<file path="config.mk">
export PLATFORM = ihp-sg13g2
export DESIGN_NAME = jstk2_spi_responder_flat
export DESIGN_NICKNAME = d
export VERILOG_FILES = /design/src/rtl/jstk2_spi_responder_if.sv /design/src/rtl/jstk2_spi_responder.sv /design/src/flat_wrapper.sv
export SDC_FILE = /design/constraint.sdc
export NUM_CORES = 1
export LEC_CHECK = 0
export BUFFER_PORTS_ARGS = -buffer_cell sg13g2_buf_2
export CAP_MARGIN = 20
export CORE_MARGIN = 20
export CORE_UTILIZATION = 55
export CTS_CLUSTER_SIZE = 5
export DETAILED_ROUTE_END_ITERATION = 12
export HOLD_SLACK_MARGIN = 0.15
export PLACE_DENSITY = 0.91
export SYNTH_ARGS = -nofsm -noshare
export SYNTH_HDL_FRONTEND = slang
export SYNTH_SLANG_ARGS = --single-unit
export TNS_END_PERCENT = 5
</file>
<file path="constraint.sdc">
create_clock -name clk -period 3.2 [get_ports clk]
set_input_delay 0.64 -clock clk [delete_from_list [all_inputs] [get_ports clk]]
set_output_delay 0.64 -clock clk [all_outputs]
set_load 0.02 [all_outputs]
</file>
<file path="src/rtl/jstk2_spi_responder_if.sv">
// SPI link between the joystick master and the JSTK2 responder.
// The master drives SS/SCLK/MOSI; the responder drives MISO.
interface jstk2_spi_responder_if;
    logic SS;
    logic SCLK;
    logic MOSI;
    logic MISO;

    modport master (output SS, output SCLK, output MOSI, input MISO);
    modport slave  (input SS, input SCLK, input MOSI, output MISO);
endinterface

</file>
<file path="src/rtl/jstk2_spi_responder.sv">
// SPI mode-0 responder emulating the Pmod JSTK2: serves a 40-bit position/button frame, captures the command byte.
// Define JSTK2_LED_CMD_EN to accept the 0x84 LED command into led_rgb; otherwise led_rgb is tied to zero.
//
// state     | meaning
// WAIT_IDLE | after reset, waits for a settled SS high so a frame in flight is never joined
// IDLE      | SS high, MISO low, waiting for SS fall
// ACTIVE    | frame in progress, shifting on synchronised SCLK edges
module jstk2_spi_responder #(
    parameter int SYNC_STAGES = 2,
    parameter int FRAME_BITS  = 40
) (
    input  logic                    clk,
    input  logic                    rst,
    jstk2_spi_responder_if.slave    spi,
    input  logic [9:0]              x_pos,
    input  logic [9:0]              y_pos,
    input  logic [1:0]              btn,
    output logic [7:0]              cmd_byte,
    output logic                    cmd_valid,
    output logic                    frame_done,
    output logic                    frame_err,
    output logic [23:0]             led_rgb
);
    typedef enum logic [1:0] {WAIT_IDLE, IDLE, ACTIVE} state_t;

    state_t state_q, state_d;

    logic [SYNC_STAGES-1:0] ss_sync, sclk_sync, mosi_sync;
    logic ss_q, sclk_q;
    logic ss_s, sclk_s, mosi_s;
    logic ss_fall, ss_rise, sclk_rise, sclk_fall;
    logic [2:0] flush_cnt;

    logic [39:0] tx_q, tx_d;
    logic [6:0]  rx_q, rx_d;
    logic [5:0]  cnt_q, cnt_d, cnt_v;
    logic [7:0]  cmd_d;
    logic        cmd_valid_d, done_d, err_d;
    logic        miso_q, miso_d;
    logic [39:0] frame;

    assign ss_s   = ss_sync[SYNC_STAGES-1];
    assign sclk_s = sclk_sync[SYNC_STAGES-1];
    assign mosi_s = mosi_sync[SYNC_STAGES-1];

    assign ss_fall   = ss_q & ~ss_s;
    assign ss_rise   = ~ss_q & ss_s;
    assign sclk_rise = ~sclk_q & sclk_s;
    assign sclk_fall = sclk_q & ~sclk_s;

    assign frame = {x_pos[7:0], 6'b0, x_pos[9:8], y_pos[7:0], 6'b0, y_pos[9:8], 6'b0, btn};

    assign spi.MISO = miso_q;

    always_ff @(posedge clk or posedge rst) begin
        if (rst) begin
            ss_sync   <= '1;
            sclk_sync <= '0;
            mosi_sync <= '0;
            ss_q      <= 1'b1;
            sclk_q    <= 1'b0;
        end else begin
            ss_sync   <= {ss_sync[SYNC_STAGES-2:0], spi.SS};
            sclk_sync <= {sclk_sync[SYNC_STAGES-2:0], spi.SCLK};
            mosi_sync <= {mosi_sync[SYNC_STAGES-2:0], spi.MOSI};
            ss_q      <= ss_s;
            sclk_q    <= sclk_s;
        end
    end

    // The synchroniser resets to SS high, so hold off until real pin values have flushed through.
    always_ff @(posedge clk or posedge rst) begin
        if (rst) begin
            flush_cnt <= 3'(SYNC_STAGES + 1);
        end else if (flush_cnt != 3'd0) begin
            flush_cnt <= flush_cnt - 3'd1;
        end
    end

    always_ff @(posedge clk or posedge rst) begin
        if (rst) begin
            state_q    <= WAIT_IDLE;
            tx_q       <= '0;
            rx_q       <= '0;
            cnt_q      <= '0;
            cmd_byte   <= '0;
            cmd_valid  <= 1'b0;
            frame_done <= 1'b0;
            frame_err  <= 1'b0;
            miso_q     <= 1'b0;
        end else begin
            state_q    <= state_d;
            tx_q       <= tx_d;
            rx_q       <= rx_d;
            cnt_q      <= cnt_d;
            cmd_byte   <= cmd_d;
            cmd_valid  <= cmd_valid_d;
            frame_done <= done_d;
            frame_err  <= err_d;
            miso_q     <= miso_d;
        end
    end

    always_comb begin
        state_d     = state_q;
        tx_d        = tx_q;
        rx_d        = rx_q;
        cnt_d       = cnt_q;
        cnt_v       = cnt_q;
        cmd_d       = cmd_byte;
        cmd_valid_d = 1'b0;
        done_d      = 1'b0;
        err_d       = 1'b0;
        miso_d      = miso_q;
        case (state_q)
            WAIT_IDLE: begin
                miso_d = 1'b0;
                if (flush_cnt == 3'd0 && ss_s) state_d = IDLE;
            end
            IDLE: begin
                miso_d = 1'b0;
                if (ss_fall) begin
                    tx_d    = frame;
                    cnt_d   = '0;
                    miso_d  = frame[39];
                    state_d = ACTIVE;
                end
            end
            ACTIVE: begin
                if (sclk_rise) begin
                    rx_d = {rx_q[5:0], mosi_s};
                    if (cnt_q != 6'd63) cnt_v = cnt_q + 6'd1;
                    cnt_d = cnt_v;
                    if (cnt_q == 6'd7) begin
                        cmd_d       = {rx_q, mosi_s};
                        cmd_valid_d = 1'b1;
                    end
                end
                if (sclk_fall) begin
                    tx_d   = {tx_q[38:0], 1'b0};
                    miso_d = tx_q[38];
                end
                // End-of-frame check sees the count including a same-cycle rising edge.
                if (ss_rise) begin
                    state_d = IDLE;
                    miso_d  = 1'b0;
                    if (cnt_v == 6'd40) done_d = 1'b1;
                    else                err_d  = 1'b1;
                end
            end
            default: state_d = WAIT_IDLE;
        endcase
    end

`ifdef JSTK2_LED_CMD_EN
    logic [23:0] stage_q;
    logic [23:0] led_q;

    always_ff @(posedge clk or posedge rst) begin
        if (rst) begin
            stage_q <= '0;
            led_q   <= '0;
        end else begin
            if (state_q == ACTIVE && sclk_rise && cnt_q >= 6'd8 && cnt_q < 6'd32)
                stage_q <= {stage_q[22:0], mosi_s};
            if (done_d && cmd_d == 8'h84)
                led_q <= stage_q;
        end
    end

    assign led_rgb = led_q;
`else
    assign led_rgb = 24'h0;
`endif

    a_done_len: assert property (@(posedge clk) disable iff (rst)
        frame_done |-> (cnt_q == 6'(FRAME_BITS)));

endmodule
</file>
<file path="src/flat_wrapper.sv">
// flat-port wrapper written by rule: the top's interface ports become plain ports
module jstk2_spi_responder_flat 
#(
    parameter int SYNC_STAGES = 2,
    parameter int FRAME_BITS  = 40
)
  (clk, rst, x_pos, y_pos, btn, cmd_byte, cmd_valid, frame_done, frame_err, led_rgb, spi_SS, spi_SCLK, spi_MOSI, spi_MISO);
  jstk2_spi_responder_if spi_i ();
  input  logic clk;
  input  logic rst;
  input  logic [9:0] x_pos;
  input  logic [9:0] y_pos;
  input  logic [1:0] btn;
  output logic [7:0] cmd_byte;
  output logic cmd_valid;
  output logic frame_done;
  output logic frame_err;
  output logic [23:0] led_rgb;
  input wire logic [$bits(spi_i.SS)-1:0] spi_SS;
  input wire logic [$bits(spi_i.SCLK)-1:0] spi_SCLK;
  input wire logic [$bits(spi_i.MOSI)-1:0] spi_MOSI;
  output wire logic [$bits(spi_i.MISO)-1:0] spi_MISO;
  assign spi_i.SS = spi_SS;
  assign spi_i.SCLK = spi_SCLK;
  assign spi_i.MOSI = spi_MOSI;
  assign spi_MISO = spi_i.MISO;
  jstk2_spi_responder #(.SYNC_STAGES(SYNC_STAGES), .FRAME_BITS(FRAME_BITS)) u_core (.clk(clk), .rst(rst), .spi(spi_i), .x_pos(x_pos), .y_pos(y_pos), .btn(btn), .cmd_byte(cmd_byte), .cmd_valid(cmd_valid), .frame_done(frame_done), .frame_err(frame_err), .led_rgb(led_rgb));
endmodule
</file>
* After elaboration in Yosys (flattened, before gate mapping)
Index checks and enable logic that the tools add are counted.
** Cells by class
- Bitwise logic cells :: 8
- Equal/unequal tests :: 10
- Reduce and logical (&&, ||, !) cells :: 12
- Add/sub/neg operators :: 2
- Mux-type cells :: 25
** Operators with widths (number)
- 2-to-1 mux 39 bit :: 2
- case mux 39 bit (2 select lines) :: 1
- 2-to-1 mux 6 bit :: 4
- 2-to-1 mux 1 bit :: 12
- case mux 6 bit (2 select lines) :: 1
- AND reduction 3 bit :: 3
- != test 2 x 1 -> 1 bit, second input constant :: 4
- adder 6 x 1 -> 6 bit, second input constant :: 1
- == test 6 x 3 -> 1 bit, second input constant :: 1
- == test 6 bit, second input constant :: 1
- 2-to-1 mux 2 bit :: 3
- != test 6 bit, second input constant :: 1
- case mux 2 bit (3 select lines) :: 1
- AND reduction 2 bit :: 3
- nonzero test 3 bit :: 2
- bitwise AND 1 bit :: 4
- inverter 1 bit :: 4
- zero test 3 bit :: 1
- != test 3 x 1 -> 1 bit, second input constant :: 1
- case mux 1 bit (3 select lines) :: 1
- subtractor 3 x 1 -> 3 bit, second input constant :: 1
- == test 2 x 1 -> 1 bit, second input constant :: 1
- == test 2 bit, second input constant :: 1
- zero test 2 bit :: 1
- 2 further kinds :: 2
** Word-level totals
- Flip-flop bits (word level) :: 77
- Input bits :: 27
- Output and inout port bits :: 36
- Word-level logic and storage cells :: 72

* Depth between registers and ports, before layout
Gate-level depths: netlist (run 1).
- Word-level depth :: 8
- Depth in mapped cells :: 7
- Gate-level depth less buffers :: 4

* Least setup slack after synthesis (run 1)
Ideal clock, no wire load.
- Path type :: register to register
- From :: reg u_core.state_q[1]
- To :: reg u_core.tx_q[37]
- Library setup time :: 0.122 ns
- Cell stages (with the launch flop) :: 7
- Path buffers :: 3
- Arrival time :: 0.842 ns
- Data required time :: 3.078 ns
- Slack :: 2.236 ns
- Period minus slack after synthesis :: 0.964 ns
- Path through :: dfrbpq_1 nor2b_2 buf_8 a22oi_1 buf_4 buf_8 mux2_1
** On the way
- Word-level cells in the longest chain between the ends :: 3
- Elaborated cells on any way between the ends :: 7
- Those cells by class :: eq/ne (4); mux (1); reduce/logical (2)
** RTL lines
- from (decl) :: RTL line jstk2_spi_responder.sv:26 : state_t state_q, state_d;
- from (signal assigned) :: RTL line jstk2_spi_responder.sv:92 : state_q <= state_d;
- == test 2 bit or == test 2 x 1 -> 1 bit (tied branches) :: RTL line jstk2_spi_responder.sv:115 : case (state_q)
- != test 2 x 1 -> 1 bit (no line) or nonzero test 2 bit (tied branches)
- AND reduction 3 bit (no line)
- to (signal assigned) :: RTL line jstk2_spi_responder.sv:93 : tx_q <= tx_d;
- to (decl) :: RTL line jstk2_spi_responder.sv:34 : logic [39:0] tx_q, tx_d;
Several ways; a longest one is shown, not always the timed one.
A chain may end at the register's enable or synchronous reset.

* Final worst setup path (run 1)
- From :: reg u_core.state_q[1]
- To :: reg u_core.tx_q[1]
The elaborated chain is that of the path after synthesis.

==> results.tsv, run 1 <==
stage	metric	value	unit
clock_network	htreeDepth	4	
global_routing	grt_pass1_vias	2349	
routing	drt-vias-per-instance	5.99	
finish	areaGrowthSynthToFinish	12.2	%
hold_path	min_path_cells	0	
global_routing	antenna_found_initial	0	
floorplanning	tap-cell-count	0	
finish	final_cells	362	
routing	wl_metal3	4340	µm
power	p_total	2.41	mW
placement	portBuffers	38	
global_routing	gr-usage-all-layers	6.52	%
sta	clock.fmax	0.651	GHz
sta	setup_violations	0	
synthesis	synth_area	6160	µm²
sta	holdWs	0.193	ns
power	ir_drop	4050	µV
clock_network	max-clock-path-buffers	2	
synthesis	syn_inst	293	
routing	via_count	2170	
global_routing	grt-ovfl-total	0	
synthesis	seq_area_frac_synth	61.2	%
routing	dr.pass1.iters	4	
critical_path	path_max_fanout	8	
placement	dp_slack	1.46	ns
finish	diodes	0	
critical_path	r2r_slack	1.66	ns
sta	hold_viol_final	0	
clock_network	cts_inserted_buffers	17	
synthesis	synth_cell_types	27	
clock_network	clock_sinks	77	
finish	multi_input_area	1930	µm²
clock_network	cts_tree	built	
sta	maxSlewViolCount	0	
run_status	outcome	complete, but fails checks	
critical_path	required	3.41	ns
power	p_leak	288	nW
routing	wl	9610	µm
floorplanning	die_area	21300	µm²
critical_path	r2r_end	u_core.tx_q[1]	
clock_network	cts_setup_buffers	0	
synthesis	ys_ff_latch	77	
hold_path	worstHoldStart	u_core.ss_sync[0]	
sta	fin_crit_sh	48.0	%
flow_run	drv_cap	0	
floorplanning	die_w	146	µm
critical_path	crit_type	reg2reg	
clock_network	root_buffer	buf_4	
sta	rsz0062_at_grt	no	
floorplanning	die-height	146	µm
floorplanning	start_util	57.2	%
routing	wl_metal4	132	µm
finish	fin_area	6910	µm²
synthesis	syn_avg_cell_area	21.0	µm²
finish	nets	388	
placement	placed_cell_area	6500	µm²
critical_path	r2r-start	u_core.state_q[1]	
sta	fin_skew	0.00326	ns
finish	num-fill-cells	505	
critical_path	worst_setup_path_start_kind	flop	
clock_network	clk_latency	0.33	ns
routing	drt-metal2-wl	5140	µm
clock_network	cts.clk_slew.worst_paths	0.03	ns
placement	gp_congestion	0.562	
synthesis	synthTopCellsByArea	dfrbpq_1 (61%), mux2_1 (15%), o21ai_1 (3.8%), buf_1 (3.2%), nand3_1 (2.1%)	
run_status	violations	max-fanout violations	
clock_network	cts_hold_buf	0	
clock_network	ctsResizeCount	0	
synthesis	yosysWarnings	1	
routing	drt_iter0_drc	93	
finish	fin_util	64.1	%
synthesis	synth_top_cell_area_share	61.2	%
critical_path	cp-end-kind	flop	
placement	dp.final_hpwl	7400	µm
floorplanning	row_count	27	
sta	slew_headroom	90.1	%
critical_path	r2r_cells	6	
sta	drv_fanout	1	
routing	highest_layer	Metal4	
floorplanning	num_io_pins	63	
sta	fin_crit	1.54	ns
placement	dp_cells	342	
routing	wire_per_inst	26.6	µm
hold_path	holdCritPathClass	reg2reg	
critical_path	arrival	1.75	ns
synthesis	yosysTopAreaCell	dfrbpq_1	
finish	seqCellArea	3770	µm²
routing	drcViolationCount	0	
hold_path	worstHoldEndpoint	u_core.ss_sync[1]	
sta	layout_setup_ws	1.66	ns
routing	detail-route-antenna-nets	0	
sta	tightest_slew	0.249	ns
global_routing	grt_max_degree	17	
finish	drive_gt1_share	16.3	%
global_routing	grt_pass1_wl	15300	µm
floorplanning	core-area	10800	µm²
sta	setup-tns-final	0	ns
power	power_density	348	nW/µm²
## flip-flops by register name, indices dropped and copies added, names as in the netlist
register           count
u_core.frame_err       1
u_core.ss_sync         2
u_core.sclk_sync       2
u_core.mosi_sync       2
u_core.state_q         2
u_core.rx_q            7
u_core.cnt_q           6
u_core.spi.MISO        1
u_core.cmd_valid       1
u_core.flush_cnt       3
u_core.tx_q           39
u_core.ss_q            1
u_core.cmd_byte        8
u_core.sclk_q          1
u_core.frame_done      1
## cells by family (layout without fill, tap and decap cells)
logic type	count (synthesis)	in the layout	synth area share, %
AO/OA/AOI/OAI	37	37	5.62
buffers and inverters	55	101	7.30
flip-flops	77	77	61.2
multiplexers	52	52	15.3
other	1	24	0.118
AND/OR/NAND/NOR	71	71	10.4
## worst max path at each step
stage,from,end,depth (start not counted),slack (ns)
global route,u_core.state_q[1],u_core.tx_q[1],6,1.56
finish,u_core.state_q[1],u_core.tx_q[1],6,1.66
CTS,u_core.state_q[1],u_core.tx_q[1],6,1.69
detailed placement,rst,u_core.sclk_sync[1],5,1.46
floorplan,rst,u_core.cmd_byte[0],1,1.01
global placement,rst,u_core.sclk_sync[0],5,1.52
## power breakdown
part	switching [mW]	internal [mW]
clock	0.242	0.379
sequential	0.0611	1.51
combinational	0.0946	0.118
total	0.397	2.01
## critical path: stages (launching register included)
cell and delay [ns]:
dfrbpq_1 0.23, nor2b_2 0.24, buf_1 0.20, nand2_1 0.19, nand2_1 0.19, buf_1 0.18
mux2_1 0.18
## cell type report
cell class / instances / area share [%]
clock buffers: 17 / 5.67
clock inverters: 3 / 0.236
inverters: 18 / 1.42
multi-input cells: 160 / 27.9
flip-flops and latches: 77 / 54.6
tie cells: 24 / 2.52
repair buffers: 63 / 7.62
## synthesized netlist by cell type, drive strengths merged
| cell type | n |
|---|---|
| tielo | 1 |
| buf | 37 |
| a22oi | 3 |
| nand4 | 1 |
| a21oi | 7 |
| a221oi | 1 |
| dfrbpq | 77 |
| nand2 | 18 |
| and3 | 1 |
| nand3 | 14 |
| and4 | 3 |
| or2 | 1 |
| nor3 | 7 |
| nor2 | 7 |
| mux2 | 52 |
| nand2b | 5 |
| o21ai | 26 |
| nor4 | 1 |
| and2 | 4 |
| nor2b | 9 |
| inv | 18 |
## metal layers
| metal | up-vias | global-route usage (%) |
|---|---|---|
| Metal2 | 1001 | 16.2 |
| Metal5 | - | 0 |
| Metal3 | 28 | 10.5 |
| Metal4 | 0 | 0 |
| Metal1 | 1141 | - |
## placed cells by master, fill, tap and decap left out, types with 14 or more instances in the layout
master    Yosys  routed
inv_1        18      21
o21ai_1      26      26
buf_2         3      38
tielo         1      24
dfrbpq_1     77      77
nand2_1      16      16
mux2_1       52      52
buf_8         3      16
nand3_1      14      14
buf_1        27      25
(Power assumes the default switching activity.)
==> run 2, diff against run 1 <==
Settings changed: CORE_UTILIZATION 55 to 50, PLACE_DENSITY 0.91 to 0.87.
Clock period 3.2 ns to 1.4 ns, I/O delays scaled along.
==> run 2 against run 1 <==
Against the previous run: critical path type unchanged; register-to-register slack worse by 1.5 ns; design area up 1.5%; die area up 7.2%; via count down 0.28%; largest cell class unchanged; sequential cell count unchanged; sequential power up 130%; clock power up 130%; core utilization down 4.1 points; combinational power up 140%; setup slack worse by 1.5 ns; total power up 130%; the flow still finishes with violations (max-fanout violations); non-clock buffer count up 5.
==> results.tsv, run 2 (same netlist as run 1, synthesis figures left out) <==
stage	metric	value	unit
finish	final_cells	367	
placement	dp_cells	343	
routing	via_count	2164	
critical_path	cp_slowest_cell	a22oi_1	
sta	rsz0062_at_grt	no	
sta	fin_skew	0.00217	ns
clock_network	cts_tree	built	
placement	placed_cell_area	6540	µm²
critical_path	r2r-start	u_core.sclk_q	
critical_path	cp-end-kind	flop	
finish	fin_area	7010	µm²
floorplanning	num_io_pins	63	
hold_path	worstHoldStart	u_core.mosi_sync[0]	
floorplanning	tap-cell-count	0	
floorplanning	die-height	151	µm
placement	dp.final_hpwl	7390	µm
routing	dr.pass1.iters	4	
routing	drcViolationCount	0	
floorplanning	start_util	52.7	%
sta	drv_fanout	1	
clock_network	cts_setup_buffers	0	
hold_path	holdCritPathClass	reg2reg	
global_routing	gr-usage-all-layers	6.08	%
sta	maxSlewViolCount	0	
floorplanning	die_area	22800	µm²
sta	fin_crit_sh	89.4	%
power	clock_power_share	25.4	%
critical_path	arrival	1.47	ns
finish	largest_reg_flops	39	
global_routing	grt_pass1_wl	15000	µm
finish	top_register	u_core.tx_q	
clock_network	max-clock-path-buffers	2	
power	p_int	4.61	mW
finish	drive_gt1_share	18.3	%
sta	hold_viol_final	0	
power	pwr-share-seq	65.5	%
sta	setup_violations	0	
critical_path	critPathMaxStageDelay	0.31	ns
clock_network	cts_inserted_buffers	17	
finish	final_common_cell	dfrbpq_1	
clock_network	clk_latency	0.33	ns
global_routing	grt_pass1_vias	2366	
sta	fin_crit	1.25	ns
sta	clock.fmax	0.799	GHz
run_status	violations	max-fanout violations	
floorplanning	core-area	11700	µm²
power	p_total	5.50	mW
hold_path	min_path_cells	0	
critical_path	crit_type	reg2reg	
critical_path	r2r_slack	0.15	ns
routing	wl	9580	µm
critical_path	r2r_end	u_core.tx_q[18]	
critical_path	path_cells	nor2b_1 -> a22oi_1 -> buf_2 -> mux2_1	
routing	wire_per_inst	26.1	µm
clock_network	ctsResizeCount	0	
run_status	outcome	complete, but fails checks	
routing	drt_iter0_drc	94	
power	p_leak	344	nW
critical_path	path_max_fanout	8	
placement	portBuffers	38	
floorplanning	row_count	28	
global_routing	antenna_found_initial	0	
sta	setup-tns-final	0	ns
power	power_density	785	nW/µm²
clock_network	htreeDepth	4	
clock_network	clock_sinks	77	
sta	tightest_slew	0.318	ns
power	power_switching	0.894	mW
global_routing	grt_max_degree	17	
finish	areaGrowthSynthToFinish	13.8	%
finish	most-common-layout-cells	dfrbpq_1 (77), mux2_1 (52), buf_2 (44)	
critical_path	required	1.61	ns
finish	diodes	0	
clock_network	root_buffer	buf_4	
sta	slew_headroom	87.3	%
critical_path	r2r_cells	4	
finish	top_regs	u_core.tx_q (39), u_core.cmd_byte (8), u_core.rx_q (7)	
clock_network	cts.clk_slew.worst_paths	0.03	ns
flow_run	drv_cap	0	
global_routing	grt-ovfl-total	0	
floorplanning	die_w	151	µm
routing	detail-route-antenna-nets	0	
finish	nets	393	
routing	drt-vias-per-instance	5.90	
power	combPwrFrac	9.1	%
placement	gp_congestion	0.562	
power	ir_drop	7520	µV
critical_path	worst_setup_path_start_kind	flop	
hold_path	worstHoldEndpoint	u_core.mosi_sync[1]	
power	swShare	16.3	%
-- run 2: cell count changes in the layout (fill, tap and decap cells not counted), sizes merged --
cell         change
buf              +1
dlygate4sd3      +4
-- run 2: timing repair --
item / 4_1_cts / 5_1_grt
hold buffers: 4 / 0
endpoints found under the setup margin: 0 / 0
endpoints found under the hold margin: 4 / 0
-- run 2: layer usage --
metal	wire (µm)	part of all wire (%)	GRT usage [%]
Metal2	4960	52	14.9
Metal3	4410	46	9.98
Metal4	205	2.1	0
Metal5	0	0	0
-- run 2: through the flow --
stage,utilization [%],hold slack (ns),worst slack [ns]
final,60.0,0.194,0.149
after global routing,60.0,0.185,0.0812
after detailed placement,55.9,0.184,0.210
after global placement,55.9,0.184,0.225
after CTS,60.0,0.195,0.163
after floorplan,-,0.184,0.243
-- run 2: worst max path at each step --
stage,cells past startpoint,to,from
final,4,u_core.tx_q[18],u_core.sclk_q
after global routing,5,u_core.cmd_byte[6],u_core.state_q[1]
after CTS,4,u_core.tx_q[21],u_core.sclk_q
after detailed placement,5,u_core.tx_q[25],u_core.state_q[1]
after global placement,5,u_core.cmd_byte[5],u_core.state_q[0]
after floorplan,1,u_core.cmd_byte[0],rst
-- run 2: area by class of cell --
| type | instances | area [µm²] |
|---|---|---|
| tie cells | 24 | 174 |
| flip-flops and latches | 77 | 3770 |
| inverters | 18 | 99.8 |
| repair buffers | 68 | 626 |
| multi-input cells | 160 | 1930 |
| clock buffers | 17 | 392 |
| clock inverters | 3 | 16.3 |
| fillers | 553 | 4670 |
-- run 2: power by group through the flow --
stage	Combinational, mW	Clock, mW	Sequential, mW
3_5_place_dp	0.487	0	3.64
2_1_floorplan	0.416	0	3.58
5_1_grt	0.551	1.51	3.63
6_report	0.502	1.40	3.60
4_1_cts	0.499	1.42	3.61
3_3_place_gp	0.465	0	3.62
-- run 2: worst max-delay path: cells and delay by family (launching register included) --
kind | cells | cell delay (ns)
DFF | 1 | 0.19
AOI/OAI and AO/OA | 1 | 0.31
buffers and inverters | 1 | 0.21
muxes | 1 | 0.16
and+or+nand+nor | 1 | 0.27
==> run 3, diff against run 2 <==
Settings changed: ABC_AREA set to 1.
==> run 3 against run 2 <==
Against the previous run: the flow still finishes with violations (max-fanout violations); combinational power grew 71%; total power grew 7.6%; setup slack gained 0.063 ns; sequential power grew 1%; area after synthesis grew 4.4%; sequential share of layout area shrank 2.5 points; non-clock buffer count grew 14; core utilization shrank 0.48 points; synthesized cell count grew 34%; clock skew grew 0.0082 ns; critical endpoint is now u_core.cmd_byte[4]; maximum frequency grew 5.3%; critical path depth grew 2.
==> results.tsv, run 3 <==
stage	metric	value	unit
run_status	outcome	complete, but fails checks	
run_status	violations	max-fanout violations	
sta	clock.fmax	0.842	GHz
flow_run	drv_cap	0	
sta	rsz0062_at_grt	no	
global_routing	metal3_usage	9.30	%
sta	fin_skew	0.0104	ns
synthesis	syn_inst	393	
global_routing	grt_pass1_wl	17000	µm
finish	nets	505	
synthesis	ys_ff_latch	77	
synthesis	synth_area	6430	µm²
routing	dr.pass1.iters	4	
finish	diodes	0	
global_routing	grt-ovfl-total	0	
clock_network	max-clock-path-buffers	2	
routing	detail-route-antenna-nets	0	
routing	drt-metal2-wl	5890	µm
global_routing	antenna_found_initial	0	
floorplanning	die_area	23500	µm²
global_routing	busiest_layer	Metal2	
finish	final_common_cell	o21ai_1	
routing	wl_metal4	460	µm
synthesis	synth.top_cells.by_count	o21ai_1 (79), dfrbpq_1 (77), nand2_1 (69)	
finish	top_regs	u_core.tx_q (39), u_core.cmd_byte (8), u_core.rx_q (7)	
floorplanning	die_w	153	µm
routing	wl_metal3	4410	µm
sta	fin_crit	1.19	ns
floorplanning	start_util	52.0	%
synthesis	seq_area_frac_synth	58.7	%
critical_path	required	1.59	ns
placement	placed_cell_area	6850	µm²
routing	drt-vias-per-instance	5.61	
clock_network	clock_sinks	77	
finish	most-common-layout-cells	o21ai_1 (79), dfrbpq_1 (77), nand2_1 (69)	
finish	largest_reg_flops	39	
routing	wire_per_inst	22.5	µm
sta	maxSlewViolCount	0	
finish	fin_area	7360	µm²
floorplanning	die-height	153	µm
synthesis	synth_cell_types	25	
critical_path	worst_setup_path_start_kind	flop	
synthesis	yosysTopAreaCell	dfrbpq_1	
clock_network	cts.clk_slew.worst_paths	0.03	ns
routing	drt_iter0_drc	130	
sta	holdWs	0.186	ns
synthesis	synth_flop_cell	dfrbpq_1	
synthesis	syn_avg_cell_area	16.4	µm²
finish	drive_gt1_share	17.7	%
global_routing	gr-usage-all-layers	6.50	%
critical_path	arrival	1.38	ns
clock_network	ctsResizeCount	0	
sta	hold_viol_final	0	
routing	drcViolationCount	0	
synthesis	synth_top_cell_area_share	58.7	%
clock_network	clk_latency	0.34	ns
sta	drv_fanout	1	
global_routing	grt_max_degree	17	
synthesis	synthTopCellsByArea	dfrbpq_1 (59%), o21ai_1 (11%), nand2_1 (7.8%), inv_1 (4.7%), buf_1 (3.4%)	
global_routing	use_metal2	17.5	%
clock_network	cts_inserted_buffers	17	
critical_path	crit_type	reg2reg	
placement	gp_congestion	0.537	
clock_network	root_buffer	buf_4	
critical_path	path_max_fanout	8	
sta	setup-tns-final	0	ns
finish	top_register	u_core.tx_q	
hold_path	holdCritPathClass	in2reg	
finish	num-fill-cells	640	
floorplanning	tap-cell-count	0	
floorplanning	num_io_pins	63	
synthesis	yosysWarnings	1	
sta	slew_headroom	90.8	%
global_routing	grt_pass1_vias	2689	
routing	wl	10800	µm
routing	via_count	2688	
critical_path	cp-end-kind	flop	
power	p_leak	359	nW
finish	areaGrowthSynthToFinish	14.5	%
floorplanning	row_count	29	
clock_network	cts_tree	built	
power	ir_drop	9550	µV
placement	dp.final_hpwl	8360	µm
global_routing	metal4_usage	0.214	%
sta	tightest_slew	0.232	ns
finish	final_cells	479	
synthesis	yosys.cell_count.top_type	o21ai_1	
placement	portBuffers	38	
sta	setup_violations	0	
power	power_density	805	nW/µm²
floorplanning	core-area	12400	µm²
clock_network	htreeDepth	4	
placement	dp_cells	453	
sta	fin_crit_sh	84.9	%
==> run 3: changes by cell type in the layout (fill, tap and decap cells not counted), sizes merged, moves of 2 or more <==
cell / before / now
nor2: 7 / 15
dlygate4sd3: 4 / 6
o21ai: 26 / 79
inv: 21 / 63
mux2: 52 / 2
and4: 3 / 0
nand2b: 5 / 1
nor2b: 9 / 5
nand2: 18 / 82
buf: 81 / 93
xnor2: 0 / 3
nand3: 14 / 16
nor3: 7 / 4
and2: 4 / 0
==> run 3: area by class of cell <==
cell class | count | area [µm²] | area share (%)
sequential | 77 | 3770 | 51.3
multi-input combinational | 216 | 1890 | 25.7
timing repair buffer | 82 | 760 | 10.3
clock buffer | 17 | 392 | 5.33
inverter | 60 | 354 | 4.81
tie | 24 | 174 | 2.37
clock inverter | 3 | 16.3 | 0.222
==> run 3: worst paths after layout <==
check                      slack [ns]  cells after the start                  end                 from
setup / recovery                 0.21                      6   u_core.cmd_byte[4]    u_core.state_q[0]
hold / removal                   0.19                      3      u_core.tx_q[38]             x_pos[6]
setup reg to reg                 0.21                      6   u_core.cmd_byte[4]    u_core.state_q[0]
hold reg to reg                  0.19                      0  u_core.mosi_sync[1]  u_core.mosi_sync[0]
max in group asynchronous        0.45                      5       u_core.tx_q[9]                  rst
min in group asynchronous        0.56                      3      u_core.tx_q[32]                  rst
==> run 3: critical path, cell delays in order, from the launching register on <==
cell	delay, ns
dfrbpq_1	0.22
inv_4	0.04
nand2_2	0.14
nor2_2	0.19
nand2_2	0.15
buf_1	0.18
o21ai_1	0.13
==> run 3: cell families (layout without fill, tap and decap cells) <==
| family | Yosys count | in the layout | synth area share [%] |
|---|---|---|---|
| mux | 2 | 2 | 0.565 |
| xor+xnor | 3 | 3 | 0.677 |
| flops | 77 | 77 | 58.7 |
| other cells | 1 | 24 | 0.113 |
| buf+inv | 99 | 162 | 11.8 |
| compound gates | 87 | 87 | 12.4 |
| simple gates | 124 | 124 | 15.7 |
==> run 3: power by group <==
part           switching (mW)  internal, mW  total [mW]
clock                   0.543         0.866        1.41
sequential              0.111          3.54        3.65
combinational           0.559         0.298       0.857
==> run 3: repair_timing <==
action	in CTS	in global routing
setup buffers	0	0
hold endpoints to repair	4	2
hold buffers	4	2
==> run 3: per-layer routing <==
| metal | part of all wire [%] | up-vias |
|---|---|---|
| Metal1 | - | 1428 |
| Metal2 | 55 | 1181 |
| Metal3 | 41 | 79 |
| Metal4 | 4.3 | 0 |
| Metal5 | 0 | - |
==> run 3: per-stage QoR <==
step	power (mW)	util (%)	setup slack [ns]
CTS	5.94	59.3	0.205
detailed placement	4.52	55.4	0.230
floorplan	4.33	-	0.243
global route	6.17	59.5	0.108
finish	5.92	59.5	0.212
global placement	4.45	55.4	0.297
